The PDK used here is ASAP7 with modified .lib files: the timing, capacitance and power values were changed, while the .lef, .gds and wire RC files are unchanged. All results below are for the modified .lib, and differ from what the original PDK gives.

File: config.mk
export PLATFORM = asap7
export DESIGN_NAME = bscan_virtex_sim
export DESIGN_NICKNAME = d
export VERILOG_FILES = /design/src/rtl/bscan_virtex_sim_pkg.sv /design/src/rtl/bscan_tap_fsm.sv /design/src/rtl/bscan_virtex_sim.sv
export SDC_FILE = /design/constraint.sdc
export NUM_CORES = 1
export LEC_CHECK = 0
export ABC_AREA = 0
export BC_NLDM_LIB_FILES = /design/modified/asap7sc7p5t_AO_RVT_FF_nldm_211120.lib /design/modified/asap7sc7p5t_INVBUF_RVT_FF_nldm_220122.lib /design/modified/asap7sc7p5t_OA_RVT_FF_nldm_211120.lib /design/modified/asap7sc7p5t_SIMPLE_RVT_FF_nldm_211120.lib /design/modified/asap7sc7p5t_SEQ_RVT_FF_nldm_220123.lib
export BUFFER_PORTS_ARGS = -buffer_cell BUFx4_ASAP7_75t_R
export CAP_MARGIN = 30
export CORE_MARGIN = 1
export CORE_UTILIZATION = 56
export CORNER = BC
export CTS_CLUSTER_DIAMETER = 40
export DETAILED_ROUTE_END_ITERATION = 6
export MAX_ROUTING_LAYER = M5
export PLACE_DENSITY_LB_ADDON = 0.12
export SLEW_MARGIN = 20
export SYNTH_ARGS = -nofsm -noshare
export SYNTH_HDL_FRONTEND = slang
export SYNTH_SLANG_ARGS = --single-unit
File: constraint.sdc
# times in ps, capacitances in fF
create_clock -name TCK -period 680 [get_ports TCK]
set_clock_uncertainty 20 [all_clocks]
set_input_delay 136 -clock TCK [delete_from_list [all_inputs] [get_ports TCK]]
set_output_delay 136 -clock TCK [all_outputs]
set_load 0.5 [all_outputs]
File: src/rtl/bscan_virtex_sim_pkg.sv
// Shared TAP definitions for the simulation model of the Virtex boundary-scan block.
// Holds the 1149.1 state enumeration and the IR reset/capture constants.
package bscan_virtex_sim_pkg;

  typedef enum logic [3:0] {
    TEST_LOGIC_RESET,
    RUN_TEST_IDLE,
    SELECT_DR_SCAN,
    CAPTURE_DR,
    SHIFT_DR,
    EXIT1_DR,
    PAUSE_DR,
    EXIT2_DR,
    UPDATE_DR,
    SELECT_IR_SCAN,
    CAPTURE_IR,
    SHIFT_IR,
    EXIT1_IR,
    PAUSE_IR,
    EXIT2_IR,
    UPDATE_IR
  } tap_state_t;

  // Constants are stored at the widest supported IR and sliced down by the user.
  localparam int                      IR_MAX_WIDTH   = 32;
  localparam logic [IR_MAX_WIDTH-1:0] IR_BYPASS_ALL  = '1;
  localparam logic [IR_MAX_WIDTH-1:0] IR_CAPTURE_ALL = 32'h0000_0001;

  // States in which a selected user chain receives DRCK pulses.
  function automatic logic drck_window(input tap_state_t s);
    return (s == CAPTURE_DR) || (s == SHIFT_DR);
  endfunction

endpackage

File: src/rtl/bscan_tap_fsm.sv
// IEEE 1149.1 TAP controller: 16-state FSM advanced on rising TCK by TMS.
// SHIFT/UPDATE/RESET flags are registered alongside the state so they never glitch.
module bscan_tap_fsm
  import bscan_virtex_sim_pkg::*;
(
  input  logic       tck,
  input  logic       trst,
  input  logic       tms,
  output tap_state_t state,
  output logic       shift_dr,
  output logic       update_dr,
  output logic       test_logic_reset
);

  tap_state_t state_next;

  // NOTE: sequential state is written with non-blocking assignments so every flop
  // samples the pre-edge values; blocking here would create ordering races.
  always_ff @(posedge tck or posedge trst) begin
    if (trst) begin
      state            <= TEST_LOGIC_RESET;
      shift_dr         <= 1'b0;
      update_dr        <= 1'b0;
      test_logic_reset <= 1'b1;
    end else begin
      state            <= state_next;
      shift_dr         <= (state_next == SHIFT_DR);
      update_dr        <= (state_next == UPDATE_DR);
      test_logic_reset <= (state_next == TEST_LOGIC_RESET);
    end
  end

  // NOTE: state_next gets a default before the case so no path leaves it unassigned,
  // which would otherwise infer a latch.
  always_comb begin
    state_next = state;
    case (state)
      TEST_LOGIC_RESET: state_next = tms ? TEST_LOGIC_RESET : RUN_TEST_IDLE;
      RUN_TEST_IDLE:    state_next = tms ? SELECT_DR_SCAN   : RUN_TEST_IDLE;
      SELECT_DR_SCAN:   state_next = tms ? SELECT_IR_SCAN   : CAPTURE_DR;
      CAPTURE_DR:       state_next = tms ? EXIT1_DR         : SHIFT_DR;
      SHIFT_DR:         state_next = tms ? EXIT1_DR         : SHIFT_DR;
      EXIT1_DR:         state_next = tms ? UPDATE_DR        : PAUSE_DR;
      PAUSE_DR:         state_next = tms ? EXIT2_DR         : PAUSE_DR;
      EXIT2_DR:         state_next = tms ? UPDATE_DR        : SHIFT_DR;
      UPDATE_DR:        state_next = tms ? SELECT_DR_SCAN   : RUN_TEST_IDLE;
      SELECT_IR_SCAN:   state_next = tms ? TEST_LOGIC_RESET : CAPTURE_IR;
      CAPTURE_IR:       state_next = tms ? EXIT1_IR         : SHIFT_IR;
      SHIFT_IR:         state_next = tms ? EXIT1_IR         : SHIFT_IR;
      EXIT1_IR:         state_next = tms ? UPDATE_IR        : PAUSE_IR;
      PAUSE_IR:         state_next = tms ? EXIT2_IR         : PAUSE_IR;
      EXIT2_IR:         state_next = tms ? UPDATE_IR        : SHIFT_IR;
      UPDATE_IR:        state_next = tms ? SELECT_DR_SCAN   : RUN_TEST_IDLE;
      default:          state_next = TEST_LOGIC_RESET;
    endcase
  end

endmodule

File: src/rtl/bscan_virtex_sim.sv
// Behavioural stand-in for the Virtex BSCAN primitive: TAP, IR, bypass, TDO mux
// and DRCK gating for the two user chains.
module bscan_virtex_sim
  import bscan_virtex_sim_pkg::*;
#(
  parameter int                  IR_WIDTH   = 5,
  parameter logic [IR_WIDTH-1:0] USER1_CODE = 5'h02,
  parameter logic [IR_WIDTH-1:0] USER2_CODE = 5'h03
) (
  input  logic TCK,
  input  logic TRST,
  input  logic TMS,
  input  logic TDI,
  input  logic TDO1,
  input  logic TDO2,
  output logic TDO,
  output logic BTDI,
  output logic SEL1,
  output logic SEL2,
  output logic DRCK1,
  output logic DRCK2,
  output logic SHIFT,
  output logic UPDATE,
  output logic RESET
);

  localparam logic [IR_WIDTH-1:0] IR_BYPASS  = IR_BYPASS_ALL[IR_WIDTH-1:0];
  localparam logic [IR_WIDTH-1:0] IR_CAPTURE = IR_CAPTURE_ALL[IR_WIDTH-1:0];

  tap_state_t          state;
  logic [IR_WIDTH-1:0] ir_shift;
  logic [IR_WIDTH-1:0] ir;
  logic                bypass;
  logic                tdo_next;

  bscan_tap_fsm u_fsm (
    .tck              (TCK),
    .trst             (TRST),
    .tms              (TMS),
    .state            (state),
    .shift_dr         (SHIFT),
    .update_dr        (UPDATE),
    .test_logic_reset (RESET)
  );

  // IR and bypass shift registers move on rising TCK; TDI enters at the MSB.
  always_ff @(posedge TCK or posedge TRST) begin
    if (TRST) begin
      ir_shift <= IR_CAPTURE;
      bypass   <= 1'b0;
    end else begin
      if (state == CAPTURE_IR) begin
        ir_shift <= IR_CAPTURE;
      end else if (state == SHIFT_IR) begin
        ir_shift <= {TDI, ir_shift[IR_WIDTH-1:1]};
      end
      if (state == CAPTURE_DR) begin
        bypass <= 1'b0;
      end else if (state == SHIFT_DR) begin
        bypass <= TDI;
      end
    end
  end

  // The instruction takes effect on the falling edge so it is stable for the next rise.
  always_ff @(negedge TCK or posedge TRST) begin
    if (TRST) begin
      ir <= IR_BYPASS;
    end else if (state == TEST_LOGIC_RESET) begin
      ir <= IR_BYPASS;
    end else if (state == UPDATE_IR) begin
      ir <= ir_shift;
    end
  end

  assign SEL1 = (ir == USER1_CODE);
  assign SEL2 = (ir == USER2_CODE);
  assign BTDI = TDI;

  always_comb begin
    tdo_next = 1'b0;
    if (state == SHIFT_IR) begin
      tdo_next = ir_shift[0];
    end else if (state == SHIFT_DR) begin
      if (SEL1) begin
        tdo_next = TDO1;
      end else if (SEL2) begin
        tdo_next = TDO2;
      end else begin
        tdo_next = bypass;
      end
    end
  end

  always_ff @(negedge TCK or posedge TRST) begin
    if (TRST) begin
      TDO <= 1'b0;
    end else begin
      TDO <= tdo_next;
    end
  end

  // Gating only opens while TCK is high at a state change, so the pulse is never cut short.
  assign DRCK1 = (SEL1 && drck_window(state)) ? TCK : 1'b1;
  assign DRCK2 = (SEL2 && drck_window(state)) ? TCK : 1'b1;

endmodule

File: asap7_excerpts/config.mk
# Some lines of asap7/config.mk
# The design's config.mk overrides what is set with ?=.
export DONT_USE_CELLS          = *x1p*_ASAP7* *xp*_ASAP7*
export DONT_USE_CELLS          += SDF* ICG*
export IO_PLACER_H             ?= M4
export IO_PLACER_V             ?= M5
export MIN_ROUTING_LAYER       ?= M2
export MIN_CLK_ROUTING_LAYER   ?= M4
export MAX_ROUTING_LAYER       ?= M7
File: asap7_excerpts/tech.lef
# Some lines of asap7/lef/asap7_tech_1x_201209.lef
LAYER M2
  TYPE ROUTING ;
  DIRECTION HORIZONTAL ;
  WIDTH 0.018 ;
  PITCH 0.045 0.036 ;
END M2
LAYER M3
  TYPE ROUTING ;
  DIRECTION VERTICAL ;
  PITCH 0.036 ;
  WIDTH 0.018 ;
END M3
LAYER M4
  TYPE ROUTING ;
  DIRECTION HORIZONTAL ;
  PITCH 0.048 ;
  WIDTH 0.024 ;
END M4
LAYER M5
  TYPE ROUTING ;
  DIRECTION VERTICAL ;
  PITCH 0.048 ;
  WIDTH 0.024 ;
END M5
LAYER M6
  TYPE ROUTING ;
  DIRECTION HORIZONTAL ;
  PITCH 0.064 ;
  WIDTH 0.032 ;
END M6
LAYER M7
  TYPE ROUTING ;
  DIRECTION VERTICAL ;
  PITCH 0.064 ;
  WIDTH 0.032 ;
  TYPE ROUTING ;
  DIRECTION VERTICAL ;
END M7
# Some lines of asap7/lef/asap7sc7p5t_28_R_1x_220121a.lef
SITE asap7sc7p5t
  CLASS CORE ;
  SIZE 0.054 BY 0.270 ;
END asap7sc7p5t
File: asap7_excerpts/setRC.tcl
# Some lines of asap7/setRC.tcl
# kohm/um and fF/um, for estimates until the routed wires are extracted.
set_layer_rc -layer M2 -resistance 4.62311E-02 -capacitance 1.84542E-01
set_layer_rc -layer M3 -resistance 3.63251E-02 -capacitance 1.53955E-01
set_layer_rc -layer M4 -resistance 2.03083E-02 -capacitance 1.89434E-01
set_layer_rc -layer M5 -resistance 1.93005E-02 -capacitance 1.71593E-01
set_layer_rc -layer M6 -resistance 1.18619E-02 -capacitance 1.76146E-01
set_layer_rc -layer M7 -resistance 1.25311E-02 -capacitance 1.47030E-01
set_wire_rc -signal -resistance 3.23151E-02 -capacitance 1.73323E-01
set_wire_rc -clock -resistance 5.13971E-02 -capacitance 1.44549E-01
File: asap7_excerpts/modified/cells.lib
/* modified .lib: these are not the original PDK's values */
/* Excerpt of the modified library that the flow read. It holds, for a selection of cell families,
   the type with the most total area after synthesis. The tables are samples, cut to their first
   index points. Units and nominal conditions, the same in each file, are given once. Everything
   else is left out. */
/* /design/modified/asap7sc7p5t_AO_RVT_FF_nldm_211120.lib (modified) */
library (asap7sc7p5t_AO_RVT_FF_nldm_211120) {
  delay_model : table_lookup;
  capacitive_load_unit (1,ff);
  leakage_power_unit : "1pW";
  time_unit : "1ps";
  voltage_unit : "1V";
  input_threshold_pct_fall : 50;
  input_threshold_pct_rise : 50;
  nom_voltage : 0.77;
  output_threshold_pct_fall : 50;
  output_threshold_pct_rise : 50;
  slew_lower_threshold_pct_fall : 10;
  slew_lower_threshold_pct_rise : 10;
  slew_upper_threshold_pct_fall : 90;
  slew_upper_threshold_pct_rise : 90;
  lu_table_template (delay_template_7x7_x1) {
    variable_1 : input_net_transition;
    variable_2 : total_output_net_capacitance;
  }
  power_lut_template (power_template_7x7_x1) {
    variable_1 : input_transition_time;
    variable_2 : total_output_net_capacitance;
  }
  cell (AO21x1_ASAP7_75t_R) {
    area : 0.08748;
    leakage_power () {
      value : 54.13;
    }
    pin (Y) {
      direction : output;
      function : "(A1 * A2) + (B)";
      timing () {
        related_pin : "A1";
        timing_sense : positive_unate;
        timing_type : combinational;
        cell_rise (delay_template_7x7_x1) {
          index_1 ("5, 10");
          index_2 ("0.72, 1.44, 2.88");
          values ( \
            "16.7355, 19.8228, 25.3527", \
            "17.9271, 21.0195, 26.542" \
          );
        }
      }
      internal_power () {
        related_pin : "B";
        when : "(!A1 * !A2)";
        rise_power (power_template_7x7_x1) {
          index_1 ("5, 10, 20");
          index_2 ("0.72, 1.44, 2.88");
          values ( \
            "0.0971591, 0.10173, 0.105694", \
            "0.092494, 0.0962551, 0.100358", \
            "0.0897624, 0.0931718, 0.0975047" \
          );
        }
      }
    }
    pin (A1) {
      direction : input;
      capacitance : 0.886611;
    }
    pin (A2) {
      direction : input;
      capacitance : 0.906867;
    }
    pin (B) {
      direction : input;
      capacitance : 0.907282;
    }
  }
}
/* /design/modified/asap7sc7p5t_INVBUF_RVT_FF_nldm_220122.lib (modified) */
library (asap7sc7p5t_INVBUF_RVT_FF_nldm_211120) {
  lu_table_template (delay_template_7x7_x1) {
    variable_1 : input_net_transition;
    variable_2 : total_output_net_capacitance;
  }
  power_lut_template (power_template_7x7_x1) {
    variable_1 : input_transition_time;
    variable_2 : total_output_net_capacitance;
  }
  cell (BUFx2_ASAP7_75t_R) {
    area : 0.0729;
    leakage_power () {
      value : 80.8901;
    }
    pin (Y) {
      direction : output;
      function : "A";
      timing () {
        related_pin : "A";
        timing_sense : positive_unate;
        timing_type : combinational;
        cell_rise (delay_template_7x7_x1) {
          index_1 ("5, 10, 20");
          index_2 ("1.44, 2.88, 5.76");
          values ( \
            "11.0364, 13.0254, 16.5523", \
            "12.3625, 14.3464, 17.8755", \
            "14.7126, 16.6842, 20.2043" \
          );
        }
      }
    }
    pin (A) {
      direction : input;
      capacitance : 0.82517;
    }
  }
  cell (INVx1_ASAP7_75t_R) {
    area : 0.04374;
    leakage_power () {
      value : 16.3081;
    }
    pin (Y) {
      direction : output;
      function : "!A";
      timing () {
        related_pin : "A";
        timing_sense : negative_unate;
        timing_type : combinational;
        cell_rise (delay_template_7x7_x1) {
          index_1 ("5, 10");
          index_2 ("0.72, 1.44");
          values ( \
            "4.42733, 6.11076", \
            "5.68724, 7.54427" \
          );
        }
      }
      internal_power () {
        related_pin : "A";
        rise_power (power_template_7x7_x1) {
          index_1 ("5, 10");
          index_2 ("0.72, 1.44");
          values ( \
            "0.113963, 0.117372", \
            "0.109727, 0.111778" \
          );
        }
      }
    }
    pin (A) {
      direction : input;
      capacitance : 0.704227;
    }
  }
}
/* /design/modified/asap7sc7p5t_OA_RVT_FF_nldm_211120.lib (modified) */
library (asap7sc7p5t_OA_RVT_FF_nldm_211120) {
  lu_table_template (delay_template_7x7_x1) {
    variable_1 : input_net_transition;
    variable_2 : total_output_net_capacitance;
  }
  cell (OA211x2_ASAP7_75t_R) {
    area : 0.11664;
    leakage_power () {
      value : 56.0337;
    }
    pin (Y) {
      direction : output;
      function : "(A1 * B * C) + (A2 * B * C)";
      timing () {
        related_pin : "A1";
        timing_sense : positive_unate;
        timing_type : combinational;
        cell_rise (delay_template_7x7_x1) {
          index_1 ("5, 10, 20");
          index_2 ("1.44, 2.88, 5.76");
          values ( \
            "25.3603, 29.139, 35.38", \
            "27.2201, 30.8734, 37.1444", \
            "30.8009, 34.5429, 40.7903" \
          );
        }
      }
    }
    pin (A1) {
      direction : input;
      capacitance : 0.741397;
    }
    pin (A2) {
      direction : input;
      capacitance : 0.781474;
    }
    pin (B) {
      direction : input;
      capacitance : 0.598713;
    }
    pin (C) {
      direction : input;
      capacitance : 0.612748;
    }
  }
}
/* /design/modified/asap7sc7p5t_SIMPLE_RVT_FF_nldm_211120.lib (modified) */
library (asap7sc7p5t_SIMPLE_RVT_FF_nldm_250407) {
  lu_table_template (delay_template_7x7) {
    variable_1 : input_net_transition;
    variable_2 : total_output_net_capacitance;
  }
  cell (AND3x1_ASAP7_75t_R) {
    area : 0.08748;
    cell_leakage_power : 30.3067;
    leakage_power () {
      value : 30.3067;
    }
    pin (Y) {
      direction : output;
      function : "(A * B * C)";
      timing () {
        related_pin : "A";
        timing_sense : positive_unate;
        timing_type : combinational;
        cell_rise (delay_template_7x7) {
          index_1 ("5, 10");
          index_2 ("0.72, 1.44, 2.88");
          values ( \
            "21.1654, 24.6053, 30.4792", \
            "22.8528, 26.2735, 32.1383" \
          );
        }
      }
    }
    pin (A) {
      direction : input;
      capacitance : 0.653322;
    }
    pin (B) {
      direction : input;
      capacitance : 0.612447;
    }
    pin (C) {
      direction : input;
      capacitance : 0.645417;
    }
  }
  cell (NAND2x1_ASAP7_75t_R) {
    area : 0.08748;
    cell_leakage_power : 34.3207;
    leakage_power () {
      value : 34.3207;
    }
    pin (Y) {
      direction : output;
      function : "(!A) + (!B)";
      timing () {
        related_pin : "A";
        timing_sense : negative_unate;
        timing_type : combinational;
        cell_rise (delay_template_7x7) {
          index_1 ("5, 10, 20");
          index_2 ("0.72, 1.44, 2.88");
          values ( \
            "5.9713, 7.51304, 10.51", \
            "7.23336, 8.78431, 11.8016", \
            "9.46661, 11.312, 14.4483" \
          );
        }
      }
    }
    pin (A) {
      direction : input;
      capacitance : 1.3703;
    }
    pin (B) {
      direction : input;
      capacitance : 1.3723;
    }
  }
  cell (NOR2x1_ASAP7_75t_R) {
    area : 0.08748;
    cell_leakage_power : 28.4412;
    leakage_power () {
      value : 28.4412;
    }
    pin (Y) {
      direction : output;
      function : "(!A * !B)";
      timing () {
        related_pin : "A";
        timing_sense : negative_unate;
        timing_type : combinational;
        cell_rise (delay_template_7x7) {
          index_1 ("5, 10, 20");
          index_2 ("0.72, 1.44, 2.88");
          values ( \
            "6.45256, 8.24906, 11.7628", \
            "7.61158, 9.46542, 12.9967", \
            "9.10477, 11.3151, 15.2389" \
          );
        }
      }
    }
    pin (A) {
      direction : input;
      capacitance : 1.28554;
    }
    pin (B) {
      direction : input;
      capacitance : 1.30294;
    }
  }
  cell (OR3x1_ASAP7_75t_R) {
    area : 0.08748;
    cell_leakage_power : 39.3156;
    leakage_power () {
      value : 39.3156;
    }
    pin (Y) {
      direction : output;
      function : "(A) + (B) + (C)";
      timing () {
        related_pin : "A";
        timing_sense : positive_unate;
        timing_type : combinational;
        cell_rise (delay_template_7x7) {
          index_1 ("5, 10, 20");
          index_2 ("0.72, 1.44, 2.88");
          values ( \
            "12.7815, 15.4446, 20.4362", \
            "14.582, 17.2485, 22.2497", \
            "17.0414, 19.7463, 24.816" \
          );
        }
      }
    }
    pin (A) {
      direction : input;
      capacitance : 0.804045;
    }
    pin (B) {
      direction : input;
      capacitance : 0.75422;
    }
    pin (C) {
      direction : input;
      capacitance : 0.79491;
    }
  }
  cell (TIEHIx1_ASAP7_75t_R) {
    area : 0.04374;
    cell_leakage_power : 0.44972;
    leakage_power () {
      value : 0.44972;
    }
    pin (H) {
      direction : output;
      function : "1";
    }
  }
}
/* /design/modified/asap7sc7p5t_SEQ_RVT_FF_nldm_220123.lib (modified) */
library (asap7sc7p5t_SEQ_RVT_FF_nldm_220123) {
  lu_table_template (delay_template_7x7) {
    variable_1 : input_net_transition;
    variable_2 : total_output_net_capacitance;
  }
  power_lut_template (passive_power_template_7x1) {
    variable_1 : input_transition_time;
  }
  cell (DFFASRHQNx1_ASAP7_75t_R) {
    area : 0.37908;
    leakage_power () {
      value : 190.671;
    }
    pin (QN) {
      direction : output;
      function : "IQN";
      timing () {
        related_pin : "CLK";
        timing_sense : non_unate;
        timing_type : rising_edge;
        cell_rise (delay_template_7x7) {
          index_1 ("5, 10, 20");
          index_2 ("0.72, 1.44");
          values ( \
            "49.1354, 53.8328", \
            "51.1505, 55.8613", \
            "54.7518, 59.4632" \
          );
        }
      }
    }
    pin (CLK) {
      direction : input;
      capacitance : 0.654098;
      internal_power () {
        when : "(!D * !RESETN * !SETN * !QN)";
        rise_power (passive_power_template_7x1) {
          index_1 ("5, 10, 20");
          values ( \
            "0.38133, 0.375812, 0.370468" \
          );
        }
      }
    }
    pin (D) {
      direction : input;
      capacitance : 0.810458;
    }
    pin (RESETN) {
      direction : input;
      capacitance : 1.04378;
    }
    pin (SETN) {
      direction : input;
      capacitance : 1.5138;
    }
    ff (IQN,IQNN) {
      clear : "!SETN";
      clocked_on : "CLK";
      next_state : "!D";
      preset : "!RESETN";
    }
  }
}
(results with the modified .lib)
Yosys cells after proc, flatten, opt, wreduce, memory -nomap -nowiden
Cells that the tools add are included.

word-level totals
  bits in registers = 19
  bits in latches = 0
  RAM bits = 0
  bits in read-only memories = 0
  bits of input ports = 6
  output and inout port bits = 9
  word-level logic and storage cells = 63
  memories = 0

cells by class
  add/subtract/negate cells = 0
  multiply operators = 0
  divide/modulo/power cells = 0
  $lt $le $gt $ge = 0
  equality and inequality tests = 19
  shift-type cells = 0
  muxes and demuxes = 25
  bitwise operators = 0
  reductions and logical operators = 11

operator list
  kind                                           number
  one-hot mux 4 bit (12 select lines)            1
  == test 4 bit, second input constant           9
  == test 4 x 3 -> 1 bit, second input constant  5
  2-to-1 mux 5 bit                               4
  2-to-1 mux 4 bit                               4
  2-to-1 mux 1 bit                               11
  == test 5 x 2 -> 1 bit, second input constant  2
  == test 4 x 2 -> 1 bit, second input constant  2
  zero test 4 bit                                2
  2-to-1 mux 2 bit                               3
  2-to-1 mux 3 bit                               2
  nonzero test 2 bit                             3
  == test 4 x 1 -> 1 bit, second input constant  1
  OR reduction 2 bit                             2
  OR reduction 3 bit                             1
  logical AND 1 bit                              2
  logical OR 1 bit                               1

Longest topological paths before layout
  depth after elaboration = 5
  depth in mapped cells = 5
  gate-level depth less buffers = 4

By module
A second synthesis with hierarchy kept.

unflattened totals
  cells, all modules = 131
  area, all modules = 17.671 um^2

by module, submodules not included
  module            times used  cells each  area each (um^2)  sequential area each (um^2)
  bscan_virtex_sim  1           78          10.643            4.549
  bscan_tap_fsm     1           53          7.028             2.654

Cells and area after synthesis, for the excerpt's cell types
instances and area
  library cell                   number  total area (um^2)
  DFFASRHQNx1                    19      7.203
  AO21x1                         13      1.137
  INVx1                          20      0.875
  OA211x2                        7       0.816
  NAND2x1                        8       0.700
  BUFx2                          7       0.510
  AND3x1                         5       0.437
  NOR2x1                         4       0.350
  OR3x1                          2       0.175
  TIEHIx1                        1       0.044
  types not in the excerpt (18)  29      3.703
  all cells                      115     15.951

(results with the modified .lib)
==> results.md <==
* Tot GR Track Use at 0.09415
* DRT M2 WL at 108 um
* Hold Path End: ir_shift[1]$_DFFE_PP0P_
* Seq cells post-synth at 19
* DR DRC count at 0
* Via count at 1245
* Min-Delay Path Depth at 1
* R2R depth at 5
* Total overflow reported by the global router at 0
* Detailed Place HPWL at 207.5 um
* Wirelength, routed at 294 um
* Crit start category: flop
* Setup Viol. Count Final at 3
* Max-cap viol count at 0
* Worst skew pair latency at 32 ps
* Cells traversed along the worst timing path: AND2x4, AND4x2, NAND2x1, BUFx4f
* CTS tree: done
* Commonest non-fill, non-tap cell in the layout: INVx1_ASAP7_75t_R
* Violations in the final reports: negative setup slack
* Share of Yosys cell area claimed by the top area cell type at 0.4516
* Largest fanout of any net on the critical path at 3
* Instance area after placement at 19.06 sq um
* Routed via count divided by cell count at 6.133
* Fraction of registers with async set/reset at 1.000
* ANT cells at 0
* Cell family contributing the most delay on the critical path: simple AND/OR/NAND/NOR gates
* Final number of max-transition violations at 0
* Clock transition time at the flip-flop clock pins of the worst setup and hold paths at 25 ps
* Req. time, crit path at 524 ps
* Buf/Inv on CP at 1
* Multi-input gate area at 7.173 sq um
* Height of the die at 7.336 um
* Top Metal Used: M5
* Area taken by flip-flops and latches at 7.203 sq um
* Hold buffer count at CTS at 0
* Worst IR Drop VDD at 6.005 mV
* Leading cell types in the layout, fill and taps excluded: INVx1_ASAP7_75t_R, DFFASRHQNx1_ASAP7_75t_R, TIEHIx1_ASAP7_75t_R, AO21x1_ASAP7_75t_R, BUFx4_ASAP7_75t_R
* Wire length of the first global-routing pass at 478 um
* Data arrival, critical path at 528 ps
* Worst stage delay on the critical path at 61 ps
* Proportion of layout cells with a drive suffix above 1 at 0.3030
* Static Leakage at 0.007347 uW
* Number of nets in the final layout at 171
* Routed wire length on M4 at 30 um
* Cell area after synthesis at 15.95 sq um
* Routability congestion estimate at 0.5193
* Count of distinct cell types in the synthesized netlist at 28
* Iteration-0 DRC Markers at 41
* FILL cells at 133
* Worst setup path category: reg2out
* Top cell type by total area after synthesis: DFFASRHQNx1_ASAP7_75t_R
* Final setup margin at -3.525 ps
* Power per standard cell area at 12040 mW/mm^2
* Pin count of the biggest net entering global routing at 20
* Syn. warnings at 1
* Setup TNS at -6.377 ps
* Capturing point of the worst reg2reg path: ir[2]$_DFFE_NP1P_
* I/O pin total at 15
* Remaining antenna violation count after routing at 0
* Endpoint type of the worst setup path: output pin
* Register area share after synthesis at 0.4516
* Unrepaired setup endpoints after global routing: true
* Die Footprint at 53.82 sq um
* Standard cell with the maximum stage delay on the critical path: DFFASRHQNx1_ASAP7_75t_R
* Via count of the first global-routing pass at 1147
* Normalized max-slew margin at 0.7602
* M3 wire length at 147 um
* Slack of the worst reg-to-reg path at 109 ps
* Predominant post-synthesis flop cell: DFFASRHQNx1_ASAP7_75t_R
* WL per Instance at 1.448 um
* Initial core utilization at 0.5876
* Row count at 19
* Port-buffer cells at 14
* Chip width at 7.336 um
* Detailed Routing Iterations Pass 1 at 4
* Final Power at 246.2 uW
* Number of stages on the worst setup path at 4
* Core footprint at 27.15 sq um
* Worst hold path type: reg2reg
* Final Hold Vio Count at 0
* Synthesized area per cell at 0.1387 sq um
* Largest cells by area after synthesis: DFFASRHQNx1_ASAP7_75t_R, AO21x1_ASAP7_75t_R, INVx1_ASAP7_75t_R
* RR Startpoint: u_fsm.state[0]$_DFF_PP0_
* Worst-Margin Slew at 76.73 ps
* Summed area of non-filler cells in the final layout at 20.44 sq um
* Syn Inst Count at 115
* Run status: finished with violations
* Synthesis-to-layout area growth at 28.15%
* Launch point of the worst hold path: ir_shift[1]$_DFFE_PP0P_
-- state kept, by name, indices dropped and copies added (netlist names) --
register                cells
ir_shift                    5
u_fsm.shift_dr              1
TDO                         1
bypass                      1
u_fsm.test_logic_reset      1
ir                          5
u_fsm.update_dr             1
u_fsm.state                 4
-- worst max-delay path by stage --
| stage | from | end |
|---|---|---|
| 2_1_floorplan | ir[4]$_DFFE_NP1P_ | DRCK1 |
| 3_3_place_gp | ir[4]$_DFFE_NP1P_ | DRCK1 |
| 3_5_place_dp | ir[4]$_DFFE_NP1P_ | DRCK1 |
| 4_1_cts | ir[3]$_DFFE_NP1P_ | DRCK1 |
| 5_1_grt | ir[4]$_DFFE_NP1P_ | DRCK1 |
| 6_report | ir[4]$_DFFE_NP1P_ | DRCK1 |
-- stage by stage --
stage          worst slack (ps)  utilization  cells  hold WS, ps
2_1_floorplan             46.03            -    133        33.84
6_report                 -3.525       0.7530    203        36.90
4_1_cts                  -3.072       0.7460    201        36.95
3_3_place_gp              36.91       0.7019    182        36.09
3_5_place_dp              35.35       0.7019    182        37.25
5_1_grt                  -7.546       0.7530    203        38.70
-- where the power goes --
part | switching (uW) | internal [uW]
combinational | 67.4 | 54.0
clock | 26.2 | 14.8
sequential | 13.7 | 70.1
-- cell families (layout without fill, tap and decap cells) --
kind of cell	count (synthesis)	count (layout)	synth area share
AOI/OAI and AO/OA	37	37	0.2697
and+or+nand+nor	30	30	0.1801
buffers and inverters	28	60	0.09598
DFF	19	19	0.4516
other	1	19	0.002742
-- Yosys cell counts, types with 2 or more instances --
cell type                count
INVx1_ASAP7_75t_R           20
DFFASRHQNx1_ASAP7_75t_R     19
AO21x1_ASAP7_75t_R          13
NAND2x1_ASAP7_75t_R          8
BUFx2_ASAP7_75t_R            7
OA211x2_ASAP7_75t_R          7
AND3x1_ASAP7_75t_R           5
AO221x1_ASAP7_75t_R          4
NOR2x1_ASAP7_75t_R           4
OAI22x1_ASAP7_75t_R          4
AND4x1_ASAP7_75t_R           3
AND2x2_ASAP7_75t_R           2
OA21x2_ASAP7_75t_R           2
OA22x2_ASAP7_75t_R           2
OR3x1_ASAP7_75t_R            2
-- layer usage --
layer / track usage / vias to the layer above
M1: - / 481
M2: 0.1567 / 685
M3: 0.1372 / 70
M4: 0.02979 / 9
M5: 0.03374 / 0
M6: - / 0
M7: - / -
-- layout make-up --
type                    instances  area share
repair buffers                 21     0.09843
inverters                      19     0.04066
multi-input cells              67      0.3509
well taps                      38     0.05421
clock inverters                 9     0.01926
flip-flops and latches         19      0.3524
clock buffers                  11     0.04351
tie cells                      19     0.04066
-- timing repair --
action,in CTS,in global routing
gates resized for setup,1,1
pin swaps,2,2
setup buffers,2,2
setup endpoints to repair,3,5
Power figures use the tool's default switching activity.
